<file path="src/rtl/iir_out_fifo_pkg.sv">
// iir_pkg: Q-format constants shared by the IIR cascade and its output stage.
package iir_pkg;
  localparam int SAMP_WH = 3;
  localparam int SAMP_FR = 22;
  localparam int OUT_W = 16;
  localparam int SAMP_W = SAMP_WH + SAMP_FR;
  localparam int SH = SAMP_FR - (OUT_W - 1);
  localparam logic [OUT_W-1:0] SAT_MAX = {1'b0, {(OUT_W-1){1'b1}}};
  localparam logic [OUT_W-1:0] SAT_MIN = {1'b1, {(OUT_W-1){1'b0}}};
  typedef logic signed [SAMP_W-1:0] samp_t;
  typedef logic signed [OUT_W-1:0] word_t;
endpackage

</file>
<file path="src/rtl/iir_out_fifo_if.sv">
// iir_out_fifo_if: valid/ready output stream of the IIR output stage.
interface iir_out_fifo_if #(parameter int W = iir_pkg::OUT_W);
  logic [W-1:0] out_data;
  logic out_valid;
  logic out_ready;
  modport master(output out_data, out_valid, input out_ready);
  modport slave(input out_data, out_valid, output out_ready);
endinterface

</file>
<file path="src/rtl/iir_out_fifo_sync_fifo.sv">
// sync_fifo: first-word-fall-through FIFO with registered head word and drop reporting.
module sync_fifo #(
  parameter int W = 16,
  parameter int DEPTH = 8
) (
  input  logic                   clk,
  input  logic                   rst,
  input  logic                   i_push,
  input  logic [W-1:0]           i_wdata,
  input  logic                   i_pop,
  output logic [W-1:0]           o_rdata,
  output logic [$clog2(DEPTH):0] o_level,
  output logic                   o_empty,
  output logic                   o_drop
);
  localparam int AW = $clog2(DEPTH);
  logic [W-1:0] r_mem [DEPTH];
  logic [AW-1:0] r_wptr, r_rptr;
  logic [AW:0] r_level;
  logic [W-1:0] r_rdata;
  logic w_full, w_pop, w_push;
  always_comb begin
    o_empty = r_level == '0;
    w_full = r_level == (AW+1)'(DEPTH);
    w_pop = i_pop & ~o_empty;
    w_push = i_push & (~w_full | w_pop);
    o_drop = i_push & ~w_push;
    o_level = r_level;
    o_rdata = r_rdata;
  end
  always_ff @(posedge clk)
    if (w_push) r_mem[r_wptr] <= i_wdata;
  // Head word is registered so it can hold its last value once the FIFO empties.
  always_ff @(posedge clk) begin
    if (rst) begin
      r_wptr <= '0;
      r_rptr <= '0;
      r_level <= '0;
      r_rdata <= '0;
    end else begin
      if (w_push) r_wptr <= r_wptr + 1'b1;
      if (w_pop) r_rptr <= r_rptr + 1'b1;
      r_level <= r_level + (AW+1)'(w_push) - (AW+1)'(w_pop);
      if (w_pop)
        r_rdata <= (r_level == (AW+1)'(1)) ? (w_push ? i_wdata : r_rdata) : r_mem[r_rptr + 1'b1];
      else if (o_empty && w_push)
        r_rdata <= i_wdata;
    end
  end
endmodule

</file>
<file path="src/rtl/iir_out_fifo.sv">
// iir_out_fifo: rounds/saturates the IIR cascade output to Q1.(OUT_W-1) and buffers it.
module iir_out_fifo #(
  parameter int SAMP_WH = iir_pkg::SAMP_WH,
  parameter int SAMP_FR = iir_pkg::SAMP_FR,
  parameter int OUT_W = iir_pkg::OUT_W,
  parameter int DEPTH = 8
) (
  input  logic                              clk,
  input  logic                              rst,
  input  logic                              din_stb,
  input  logic signed [SAMP_WH+SAMP_FR-1:0] din,
  iir_out_fifo_if.master                    out,
  output logic [$clog2(DEPTH):0]            level,
  output logic                              sat_flag,
  output logic                              ovf_flag,
  input  logic                              flag_clr
);
  localparam int SW = SAMP_WH + SAMP_FR;
  localparam int SH = SAMP_FR - (OUT_W - 1);
  localparam logic signed [SW:0] HALF = (SW+1)'(SH > 0 ? 2 ** (SH - 1) : 0);
  localparam logic signed [SW:0] HI = (SW+1)'(2 ** (OUT_W - 1) - 1);
  localparam logic signed [SW:0] LO = -HI - 1;
  logic signed [SW:0] w_sum, w_r;
  logic [OUT_W-1:0] w_q, r_q;
  logic w_hi, w_lo, w_empty, w_drop;
  logic r_qv, r_sat, r_ovf;
  // One guard bit keeps the rounding add from wrapping near full scale.
  always_comb begin
    w_sum = (SW+1)'(din) + HALF;
    w_r = w_sum >>> SH;
    w_hi = w_r > HI;
    w_lo = w_r < LO;
    w_q = w_hi ? {1'b0, {(OUT_W-1){1'b1}}} : w_lo ? {1'b1, {(OUT_W-1){1'b0}}} : w_r[OUT_W-1:0];
  end
  always_ff @(posedge clk) begin
    if (rst) begin
      r_qv <= 1'b0;
      r_sat <= 1'b0;
      r_ovf <= 1'b0;
    end else begin
      r_qv <= din_stb;
      if (din_stb) r_q <= w_q;
      r_sat <= (din_stb & (w_hi | w_lo)) | (r_sat & ~flag_clr);
      r_ovf <= w_drop | (r_ovf & ~flag_clr);
    end
  end
  sync_fifo #(.W(OUT_W), .DEPTH(DEPTH)) u_fifo (
    .clk(clk),
    .rst(rst),
    .i_push(r_qv),
    .i_wdata(r_q),
    .i_pop(out.out_ready),
    .o_rdata(out.out_data),
    .o_level(level),
    .o_empty(w_empty),
    .o_drop(w_drop)
  );
  assign out.out_valid = ~w_empty;
  assign sat_flag = r_sat;
  assign ovf_flag = r_ovf;
endmodule

</file>
<file path="src/flat_wrapper.sv">
// flat-port wrapper written by rule: the top's interface ports become plain ports
module iir_out_fifo_flat 
#(
  parameter int SAMP_WH = iir_pkg::SAMP_WH,
  parameter int SAMP_FR = iir_pkg::SAMP_FR,
  parameter int OUT_W = iir_pkg::OUT_W,
  parameter int DEPTH = 8
)
  (clk, rst, din_stb, din, level, sat_flag, ovf_flag, flag_clr, out_out_data, out_out_valid, out_out_ready);
  iir_out_fifo_if #(.W(16)) out_i ();
  input  logic clk;
  input  logic rst;
  input  logic din_stb;
  input  logic signed [SAMP_WH+SAMP_FR-1:0] din;
  output logic [$clog2(DEPTH):0] level;
  output logic sat_flag;
  output logic ovf_flag;
  input  logic flag_clr;
  output wire logic [$bits(out_i.out_data)-1:0] out_out_data;
  output wire logic [$bits(out_i.out_valid)-1:0] out_out_valid;
  input wire logic [$bits(out_i.out_ready)-1:0] out_out_ready;
  assign out_out_data = out_i.out_data;
  assign out_out_valid = out_i.out_valid;
  assign out_i.out_ready = out_out_ready;
  iir_out_fifo #(.SAMP_WH(SAMP_WH), .SAMP_FR(SAMP_FR), .OUT_W(OUT_W), .DEPTH(DEPTH)) u_core (.clk(clk), .rst(rst), .din_stb(din_stb), .din(din), .out(out_i), .level(level), .sat_flag(sat_flag), .ovf_flag(ovf_flag), .flag_clr(flag_clr));
endmodule
</file>
<file path="config.mk">
export PLATFORM = asap7
export DESIGN_NAME = iir_out_fifo_flat
export DESIGN_NICKNAME = d
export VERILOG_FILES = /design/src/rtl/iir_out_fifo_pkg.sv /design/src/rtl/iir_out_fifo_if.sv /design/src/rtl/iir_out_fifo_sync_fifo.sv /design/src/rtl/iir_out_fifo.sv /design/src/flat_wrapper.sv
export SDC_FILE = /design/constraint.sdc
export NUM_CORES = 1
export LEC_CHECK = 0
export BUFFER_PORTS_ARGS = -buffer_cell BUFx2_ASAP7_75t_R
export CORE_MARGIN = 1
export CORE_UTILIZATION = 40
export CORNER = TC
export DETAILED_ROUTE_END_ITERATION = 10
export GPL_TIMING_DRIVEN = 0
export RECOVER_POWER = 50
export SLEW_MARGIN = 10
export SYNTH_ARGS = -nofsm -noshare
export SYNTH_HDL_FRONTEND = slang
export SYNTH_SLANG_ARGS = --single-unit
</file>
<file path="constraint.sdc">
# times in ps, capacitances in fF
create_clock -name clk -period 277 [get_ports clk]
set_input_delay 55.4 -clock clk [delete_from_list [all_inputs] [get_ports clk]]
set_output_delay 55.4 -clock clk [all_outputs]
set_load 10 [all_outputs]
</file>
==> results of run 1 <==
[report_power, final]
group          internal [mW]  switching (mW)  total, mW
clock                  0.327           0.316      0.643
sequential             0.930          0.0676      0.997
combinational          0.481           0.607       1.09
total                   1.74           0.990       2.73
[sequential cells by signal (all words and copies together) (netlist names)]
name / cells
u_core.sat_flag: 1
u_core.u_fifo.o_level: 4
u_core.r_qv: 1
u_core.u_fifo.o_rdata: 16
u_core.u_fifo.r_mem: 128
u_core.ovf_flag: 1
u_core.u_fifo.r_wptr: 3
u_core.r_q: 16
u_core.u_fifo.r_rptr: 3
[layer usage]
| metal | GRT usage [%] | up-vias | wire length, um |
|---|---|---|---|
| M1 | - | 3517 | - |
| M2 | 22.05 | 4898 | 1277 |
| M3 | 17.72 | 408 | 1448 |
| M4 | 1.918 | 54 | 204 |
| M5 | 1.752 | 0 | 55 |
| M6 | 0 | 0 | 0 |
| M7 | 0 | - | 0 |
[layout make-up]
class	instances	area [um^2]
fill	1549	159.4
multi-input combinational	620	67.87
buffer	78	9.229
sequential	173	50.45
clock inverter	12	1.823
clock buffer	20	4.039
inverter	112	5.016
timing repair buffer	100	10.16
tap	130	3.791
[tightest hold or removal path, stage by stage]
cell and delay (ps):
BUFx2 13, BUFx2 17, NOR2x1 8, OA21x2 22
[repair_timing]
action,in CTS,in global routing
setup buffers,13,27
pin swaps,5,10
endpoints found under the hold margin,2,0
hold buffers,1,0
cloned,2,13
resized for setup,52,142
endpoints found under the setup margin,123,125
[cells by family (layout without fill, tap and decap cells)]
logic type	count (synthesis)	count (layout)	share of synthesized area, %
buffers and inverters	193	322	8.840
XOR/XNOR	24	24	3.050
AND/OR/NAND/NOR	348	348	24.64
adder cells (fa/ha/maj)	1	1	0.1605
AO/OA/AOI/OAI	247	247	23.64
flip-flops	173	173	39.67
[worst max-delay path by stage]
stage                                         from                        to  slack [ps]  cells after the start
after floorplan           u_core.u_fifo.o_level[3]  u_core.u_fifo.o_level[2]         -37                      8
after global placement    u_core.u_fifo.o_level[3]  u_core.u_fifo.o_level[2]         -50                      8
after detailed placement  u_core.u_fifo.o_level[3]  u_core.u_fifo.o_level[2]         -49                      8
after CTS                 u_core.u_fifo.o_level[1]  u_core.u_fifo.o_level[2]         -28                      8
after global routing      u_core.u_fifo.o_level[1]  u_core.u_fifo.o_level[2]         -36                      8
final                     u_core.u_fifo.o_level[1]  u_core.u_fifo.o_level[2]         -32                      8
[Yosys cell counts, types with 2 or more instances]
cell type	number	area share, %
BUFx6f	3	0.34
BUFx3	8	0.55
OR2x2	5	0.34
OA21x2	78	6.3
AO21x1	4	0.28
AND4x2	2	0.18
AND3x1	44	3.0
AOI21x1	56	5.1
OR4x1	16	1.3
AO221x1	2	0.23
NAND2x1	146	10
AND4x1	8	0.64
AO31x2	16	2.9
AOI211x1	2	0.28
OAI22x1	11	1.3
OR3x1	26	1.8
OA211x2	49	4.5
AND2x2	75	5.2
DFFHQNx1	173	40
XNOR2x2	12	1.5
BUFx2	68	3.9
INVx1	111	3.8
XOR2x2	10	1.3
NOR2x1	21	1.4
AO32x1	25	2.3
[per-stage QoR]
step | hold slack [ps] | util [%] | cell area (um^2) | TNS (ps) | power, mW
floorplan | 52.07 | - | 127.3 | -208.0 | 1.830
global placement | 53.26 | 43.09 | 134.4 | -3028 | 2.005
detailed placement | 53.79 | 43.09 | 134.4 | -3080 | 2.008
CTS | 13.00 | 45.85 | 143.0 | -206.6 | 2.677
global route | 11.69 | 48.87 | 152.4 | -1491 | 2.798
finish | 14.98 | 48.87 | 152.4 | -1067 | 2.729
==> impl_metrics.json, run 1 <==
{
  "cts_sinks": 173,
  "min_from": "flag_clr",
  "areaGrowthSynthToFinish_pct": 19.82,
  "yosysSeqAreaShare_pct": 39.67,
  "violations": "setup timing",
  "overflow": 0,
  "grt_pass1_wl_um": 4310,
  "postRouteWirelength_um": 2985,
  "synthCells": 986,
  "cp-start-kind": "flop",
  "numPortBuffers": 45,
  "fin_crit_sh_pct": 111.4,
  "place_ws_ps": -49.43,
  "r2r_slack_ps": -32,
  "ant_nets": 0,
  "syn_nets": 1017,
  "cp_data_arrival_time_ps": 382,
  "cpMostUsedCell": "XNOR2x2",
  "crit_buf_inv": 0,
  "tightest_slew_ps": 88.06,
  "max_cap_viol_count": 0,
  "required_ps": 350,
  "crit_type": "flop to flop",
  "path_cells": "AND3x4 -> AO21x2 -> OA21x2 -> OR2x2 -> FAx1 -> XNOR2x2 -> XNOR2x2 -> AND2x2",
  "cpPeakStageDelay_ps": 64,
  "clkSlewWorstSetupHoldPaths_ps": 18,
  "clock_tree.htree_level_count": 4,
  "most-common-layout-cells": "173 x DFFHQNx1, 121 x NAND2x1, 107 x INVx1",
  "outcome": "finished with violations",
  "layout_setup_ws_ps": -31.52,
  "path_max_fanout": 4,
  "drt_iter0_markers": 192,
  "cp_slowest_cell": "DFFHQNx1",
  "critical_path.top_delay_family": "simple AND/OR/NAND/NOR gates",
  "drive_gt1_share_pct": 45.29,
  "syn_avg_cell_area_um2": 0.1290,
  "grt_usage_pct": 8.949,
  "peakVddDrop_uv": 5016,
  "cts_buffer_depth": 2,
  "min_period_ps": 308.5,
  "yosys_warnings": 1,
  "ys.flop_type": "DFFHQNx1",
  "gp_congestion": 0.5946,
  "dp_hpwl_um": 2079,
  "final_max_slew_viol_count": 0,
  "die_area_um2": 393.2,
  "cts_tree": "built",
  "max_clock_freq_mhz": 3241,
  "die_w_um": 19.83,
  "end_kind": "flop",
  "fin_skew_ps": 6.189,
  "initial_core_util_pct": 40.79,
  "ys_seq_elements": 173,
  "slew_headroom_pct": 72.48,
  "power_density_mw_per_mm2": 17910,
  "vias_per_cell": 7.130,
  "ys_types": 40,
  "grt_max_degree": 17,
  "clk_latency_ps": 87,
  "grt_pass1_vias": 7726,
  "num_rows": 65,
  "cts_buffers": 17,
  "r2r_cells": 8,
  "worstReg2RegEnd": "u_core.u_fifo.o_level[2]",
  "async_flop_share_pct": 0,
  "placed_cells": 1161,
  "hold_viol_final": 0,
  "drcViolationCount": 0,
  "final_common_cell": "DFFHQNx1",
  "wl_per_cell_um": 2.398,
  "fin_cells": 1245,
  "root_buffer": "BUFx4",
  "ios": 53,
  "vias": 8877,
  "firstDrtPassIters": 4,
  "whs_path_depth": 4,
  "core_area_um2": 311.8,
  "syn_area_um2": 127.2,
  "die_h_um": 19.83,
  "hold_path_class": "input pin to flop",
  "nets": 1133,
  "p_leak_nw": 159.1,
  "rsz0062_at_grt": "true",
  "min_delay_worst_endpoint": "u_core.ovf_flag",
  "setup_viol": 96,
  "r2r-start": "u_core.u_fifo.o_level[1]",
  "n_antenna_cell": 0
}
Note: power is estimated with default switching activity, not from simulation.
==> inputs of run 2 (changes only) <==
--- a/config.mk
+++ b/config.mk
@@ -12,6 +12,7 @@
 export DETAILED_ROUTE_END_ITERATION = 10
 export GPL_TIMING_DRIVEN = 0
 export RECOVER_POWER = 50
+export SETUP_SLACK_MARGIN = 20.0
 export SLEW_MARGIN = 10
 export SYNTH_ARGS = -nofsm -noshare
 export SYNTH_HDL_FRONTEND = slang
==> run 2 against run 1 <==
The flow still finishes with violations (setup timing). Clock skew hardly changed. Worst setup slack worse by 11 ps. Maximum frequency is 3.4% lower. Critical path depth stayed put. Via count is 0.80% higher. Combinational power hardly changed. Sequential power hardly changed. First-iteration DRC count is 6.8% higher. Final cell count is 0.48% lower. Utilization is 2.3 points higher. Sequential share of layout area is 1.5 points lower. Largest power group unchanged. Register-to-register slack worse by 11 ps.
==> impl_metrics.json, run 2 (same netlist as run 1, synthesis figures left out) <==
{
  "outcome": "finished with violations",
  "violations": "setup timing",
  "drcViolationCount": 0,
  "required_ps": 349,
  "tightest_slew_ps": 108.5,
  "vias": 8948,
  "power_density_mw_per_mm2": 17790,
  "dp_hpwl_um": 2086,
  "setup_viol": 139,
  "end_kind": "flop",
  "hold_path_class": "input pin to flop",
  "fin_cells": 1239,
  "numPortBuffers": 45,
  "p_leak_nw": 172.2,
  "largest-register": "u_core.u_fifo.r_mem",
  "rsz0062_at_grt": "true",
  "nFillCells": 1586,
  "path_max_fanout": 6,
  "nets": 1128,
  "postRouteWirelength_um": 3056,
  "r2r_slack_ps": -42,
  "layout_setup_ws_ps": -42.38,
  "largest_register_ffs": 128,
  "die_h_um": 19.83,
  "final_cell_area_um2": 159.4,
  "finalPower_mw": 2.837,
  "wl_per_cell_um": 2.467,
  "cp_data_arrival_time_ps": 391,
  "final_common_cell": "DFFHQNx1",
  "cp-start-kind": "flop",
  "die_w_um": 19.83,
  "fin_skew_ps": 6.235,
  "grt_max_degree": 18,
  "overflow": 0,
  "crit_type": "flop to flop",
  "dr_wl_m3_um": 1525,
  "initial_core_util_pct": 40.79,
  "cts_buffers": 17,
  "hold_viol_final": 0,
  "grt_pass1_vias": 7834,
  "drt_iter0_markers": 205,
  "wl_m4_um": 197,
  "final_max_slew_viol_count": 0,
  "firstDrtPassIters": 3,
  "drive_gt1_share_pct": 47.61,
  "clk_latency_ps": 87,
  "most-common-layout-cells": "173 x DFFHQNx1, 108 x INVx1, 88 x NAND2x1",
  "cts_sinks": 173,
  "path_cells": "AND4x2 -> OR3x1 -> OA21x2 -> OR2x2 -> FAx1 -> XNOR2x2 -> XNOR2x2 -> AND2x2",
  "core_area_um2": 311.8,
  "cts_tree": "built",
  "die_area_um2": 393.2,
  "n_antenna_cell": 0,
  "ios": 53,
  "fin_crit_sh_pct": 115.3,
  "cpMostUsedCell": "XNOR2x2",
  "cp_slowest_cell": "DFFHQNx1",
  "max_clock_freq_mhz": 3131,
  "num_rows": 65,
  "placed_cells": 1161,
  "placed_cell_area_um2": 134.9,
  "areaGrowthSynthToFinish_pct": 25.37,
  "grt_pass1_wl_um": 4476,
  "vias_per_cell": 7.222,
  "root_buffer": "BUFx4",
  "gp_congestion": 0.5872,
  "peakVddDrop_uv": 6665,
  "slew_headroom_pct": 66.09,
  "grt_usage_pct": 9.390,
  "cpPeakStageDelay_ps": 71,
  "wl_m2_um": 1288,
  "ant_nets": 0,
  "cts_buffer_depth": 2,
  "routed.top_layer": "M5",
  "clkSlewWorstSetupHoldPaths_ps": 18,
  "clock_tree.htree_level_count": 4,
  "min_period_ps": 319.4,
  "max_cap_viol_count": 0
}
[run 2: cell count changes in the layout (fill, tap and decap cells not counted), sizes merged]
cell / delta
INV: -4
CKINVDC: +3
BUF: -5
[run 2: per-layer routing]
metal  vias to the layer above  track usage (%)
M1                        3507                -
M2                        5025            22.70
M3                         375            19.15
M4                          41            2.059
M5                           0            1.542
M6                           0                0
M7                           -                0
[run 2: area by class of cell]
type,instances,area [um^2],share of cell area (%)
Multi-Input combinational cell,620,72.84,45.69
Sequential cell,173,50.45,31.64
Timing Repair Buffer,92,10.53,6.603
Buffer,81,9.608,6.027
Inverter,112,5.001,3.137
Clock buffer,20,4.680,2.936
Tap cell,130,3.791,2.378
Clock inverter,11,2.537,1.591
[run 2: path summary, 6_finish.rpt]
kind                                                 from                        end  cells after the start
worst min-delay path                             flag_clr            u_core.ovf_flag                      4
worst max register to register   u_core.u_fifo.o_level[3]   u_core.u_fifo.o_level[2]                      8
worst max-delay path             u_core.u_fifo.o_level[3]   u_core.u_fifo.o_level[2]                      8
worst min register to register  u_core.u_fifo.r_mem[5][2]  u_core.u_fifo.r_mem[5][2]                      1
[run 2: report_power, final]
group	internal, mW	total, mW	switching (mW)
Clock	0.389	0.716	0.327
Combinational	0.496	1.12	0.628
Sequential	0.929	0.997	0.0682
Total	1.81	2.84	1.02
[run 2: through the flow]
| stage | setup TNS, ps | hold slack, ps | setup WS, ps | util, % |
|---|---|---|---|---|
| CTS | -1019 | 13.31 | -39.36 | 49.51 |
| floorplan | -207.9 | 52.07 | -36.90 | - |
| global route | -2825 | 10.27 | -50.41 | 51.13 |
| finish | -1704 | 16.16 | -42.38 | 51.13 |
| detailed placement | -1672 | 53.85 | -48.41 | 43.25 |
| global placement | -1551 | 53.37 | -48.55 | 43.25 |
[run 2: repair_timing]
action                                 CTS  global route
pin swaps                               16             9
cloned                                  12             5
resized for setup                      203            91
setup endpoints to repair              138           169
hold buffers                             1             0
setup buffers                           25             4
endpoints found under the hold margin    2             0
[run 2: critical path: cells and delay by family (launching register included)]
kind	cells	cell delay, ps
AO/OA/AOI/OAI	1	21
adder cells (fa/ha/maj)	1	24
AND/OR/NAND/NOR	4	119
XOR/XNOR	2	69
flip-flops	1	71
==> inputs of run 3 (changes only) <==
--- a/config.mk
+++ b/config.mk
@@ -5,6 +5,7 @@
 export SDC_FILE = /design/constraint.sdc
 export NUM_CORES = 1
 export LEC_CHECK = 0
+export ABC_AREA = 1
 export BUFFER_PORTS_ARGS = -buffer_cell BUFx2_ASAP7_75t_R
 export CORE_MARGIN = 1
 export CORE_UTILIZATION = 40
==> run 3 against run 2 <==
The run still ends with setup timing unresolved. Synthesized area grew 1.2%. Sequential share of layout area grew 0.40 points. Via count decreased by 0.18%. Critical endpoint is now u_core.u_fifo.r_mem[7][8]. Largest cell class unchanged.
==> impl_metrics.json, run 3 <==
{
  "ys_top_cells_by_area": "DFFHQNx1 39%, NOR2x1 7.8%, NAND2x1 7.5%",
  "wl_m4_um": 190,
  "overflow": 0,
  "peakVddDrop_uv": 6205,
  "dr_wl_m3_um": 1433,
  "areaGrowthSynthToFinish_pct": 22.35,
  "drcViolationCount": 0,
  "synth_top_area_share_pct": 39.20,
  "clk_latency_ps": 86,
  "async_flop_share_pct": 0,
  "slew_headroom_pct": 71.56,
  "power_density_mw_per_mm2": 21360,
  "synth_top_cell_by_area": "DFFHQNx1",
  "postRouteWirelength_um": 2952,
  "most-common-layout-cells": "172 x DFFHQNx1, 134 x INVx1, 97 x AO21x1",
  "nFillCells": 1639,
  "synthCells": 1027,
  "cts_sinks": 173,
  "fin_skew_ps": 5.827,
  "cts_buffers": 17,
  "yosys-top-cells-count": "173 x DFFHQNx1, 142 x INVx1, 115 x NOR2x1, 110 x NAND2x1, 99 x AO21x1",
  "violations": "setup timing",
  "p_clk_share_pct": 20.4,
  "yosys.cell_count.top_type": "DFFHQNx1",
  "die_area_um2": 397.5,
  "fin_crit_sh_pct": 110.2,
  "grt_pass1_vias": 8070,
  "path_max_fanout": 7,
  "clkSlewWorstSetupHoldPaths_ps": 17,
  "placed_cells": 1203,
  "ant_nets": 0,
  "max_clock_freq_mhz": 3275,
  "die_w_um": 19.94,
  "final_common_cell": "DFFHQNx1",
  "largest_register_ffs": 128,
  "layout_setup_ws_ps": -28.32,
  "clock_tree.htree_level_count": 4,
  "hold_viol_final": 0,
  "nets": 1187,
  "gp_congestion": 0.6012,
  "r2r-start": "u_core.u_fifo.o_level[2]",
  "firstDrtPassIters": 4,
  "drive_gt1_share_pct": 40.89,
  "end_kind": "flop",
  "yosys_warnings": 1,
  "critPathLaunch": "u_core.u_fifo.o_level[2]",
  "p_switching_mw": 1.272,
  "outcome": "finished with violations",
  "required_ps": 348,
  "fin_cells": 1301,
  "core_area_um2": 318.5,
  "fin_setup_tns_ps": -3092,
  "ys.flop_type": "DFFHQNx1",
  "root_buffer": "BUFx4",
  "num_rows": 66,
  "yosysSeqAreaShare_pct": 39.20,
  "placed_cell_area_um2": 138.2,
  "cts_tree": "built",
  "p_sw_share_pct": 37.82,
  "initial_core_util_pct": 40.41,
  "p_leak_nw": 155.9,
  "combPwrFrac_pct": 47.8,
  "ys_seq_elements": 173,
  "cp-start-kind": "flop",
  "rsz0062_at_grt": "true",
  "dp_hpwl_um": 2186,
  "max_cap_viol_count": 0,
  "grt_usage_pct": 9.186,
  "min_from": "flag_clr",
  "drt_iter0_markers": 138,
  "internal_power_mw": 2.091,
  "ios": 53,
  "hold_path_class": "input pin to flop",
  "grt_pass1_wl_um": 4429,
  "final_max_slew_viol_count": 0,
  "vias_per_cell": 6.865,
  "wl_per_cell_um": 2.269,
  "cp_data_arrival_time_ps": 376,
  "n_antenna_cell": 0,
  "tightest_slew_ps": 91.00,
  "min_period_ps": 305.3,
  "syn_nets": 1058,
  "final-seq-area_um2": 50.46,
  "setup_viol": 159,
  "finalPower_mw": 3.363,
  "die_h_um": 19.94,
  "syn_avg_cell_area_um2": 0.1253,
  "final_cell_area_um2": 157.5,
  "ys_types": 38,
  "cts_buffer_depth": 2,
  "utilization_pct": 49.44,
  "wl_m2_um": 1271,
  "largest-register": "u_core.u_fifo.r_mem",
  "vias": 8932,
  "seq_power_share_pct": 31.8,
  "crit_type": "flop to flop",
  "grt_max_degree": 17,
  "syn_area_um2": 128.7,
  "numPortBuffers": 44,
  "multi_input_area_um2": 70.36
}
run 3: changes by cell type after synthesis, moves of 11 or more:
cell,delta
AND2x2,-66
AND3x1,-39
AO21x1,+95
AO22x1,+15
AO31x2,-16
AOI22x1,+11
BUFx2,-19
INVx1,+31
NAND2x1,-36
NAND2x2,+19
NOR2x1,+94
OA211x2,-31
OAI21x1,+27
OR4x1,-16
run 3: worst paths after layout:
check / to / slack [ps] / cells past startpoint
worst min register to register: u_core.sat_flag / 63 / 2
worst max register to register: u_core.u_fifo.r_mem[7][8] / -28 / 9
worst max-delay path: u_core.u_fifo.r_mem[7][8] / -28 / 9
worst min-delay path: u_core.sat_flag / 13 / 4
run 3: metal layers:
| metal | vias to the layer above | track usage (%) | part of all wire (%) |
|---|---|---|---|
| M1 | 3563 | - | - |
| M5 | 0 | 1.688 | 1.9 |
| M3 | 367 | 18.17 | 49 |
| M4 | 51 | 2.216 | 6.4 |
| M6 | 0 | 0 | 0 |
| M2 | 4951 | 22.56 | 43 |
| M7 | - | 0 | 0 |
run 3: power by group through the flow:
stage	Clock [mW]	Sequential, mW	Combinational, mW
global route	0.710	1.08	1.67
global placement	0	1.09	1.33
detailed placement	0	1.09	1.33
floorplan	0	1.09	1.12
CTS	0.689	1.07	1.54
finish	0.686	1.07	1.61
run 3: timing repair:
| action | in CTS | in global routing |
|---|---|---|
| setup buffers | 37 | 11 |
| endpoints found under the setup margin | 156 | 168 |
| resized for setup | 133 | 79 |
| gates cloned | 14 | 2 |
| hold buffers | 2 | 0 |
| pin swaps | 22 | 8 |
| hold endpoints to repair | 9 | 0 |
run 3: cells by family after synthesis:
family                     after synthesis  synth area share [%]
AOI/OAI and AO/OA                      320                 26.42
xor gates and xnor gates                18                 2.243
buffers and inverters                  221                 10.26
adders and majority gates                1                0.1586
DFF                                    173                 39.20
and+or+nand+nor                        294                 21.72
run 3: metrics by stage:
stage                     setup slack [ps]  hold slack, ps
after floorplan                     -32.22           61.35
after global placement              -58.03           63.78
after detailed placement            -59.36           64.15
after CTS                           -22.43           4.607
after global routing                -38.45           9.524
final                               -28.32           12.61
run 3: final cells by class:
cell class	instances	area share, %
multi-input combinational	633	44.69
sequential	173	32.05
timing repair buffer	110	7.269
buffer	75	5.565
inverter	146	4.222
clock buffer	25	3.167
tap	132	2.444
clock inverter	7	0.6019
run 3: worst max-delay path: stages (launching register included):
cell and delay [ps]:
DFFHQNx1 57, NAND2x1 30, NOR2x2 19, AO21x2 33, OR2x6 31, OR3x1 32, BUFx6f 26, BUFx12f 22
NAND2x2 11, OA21x2 22
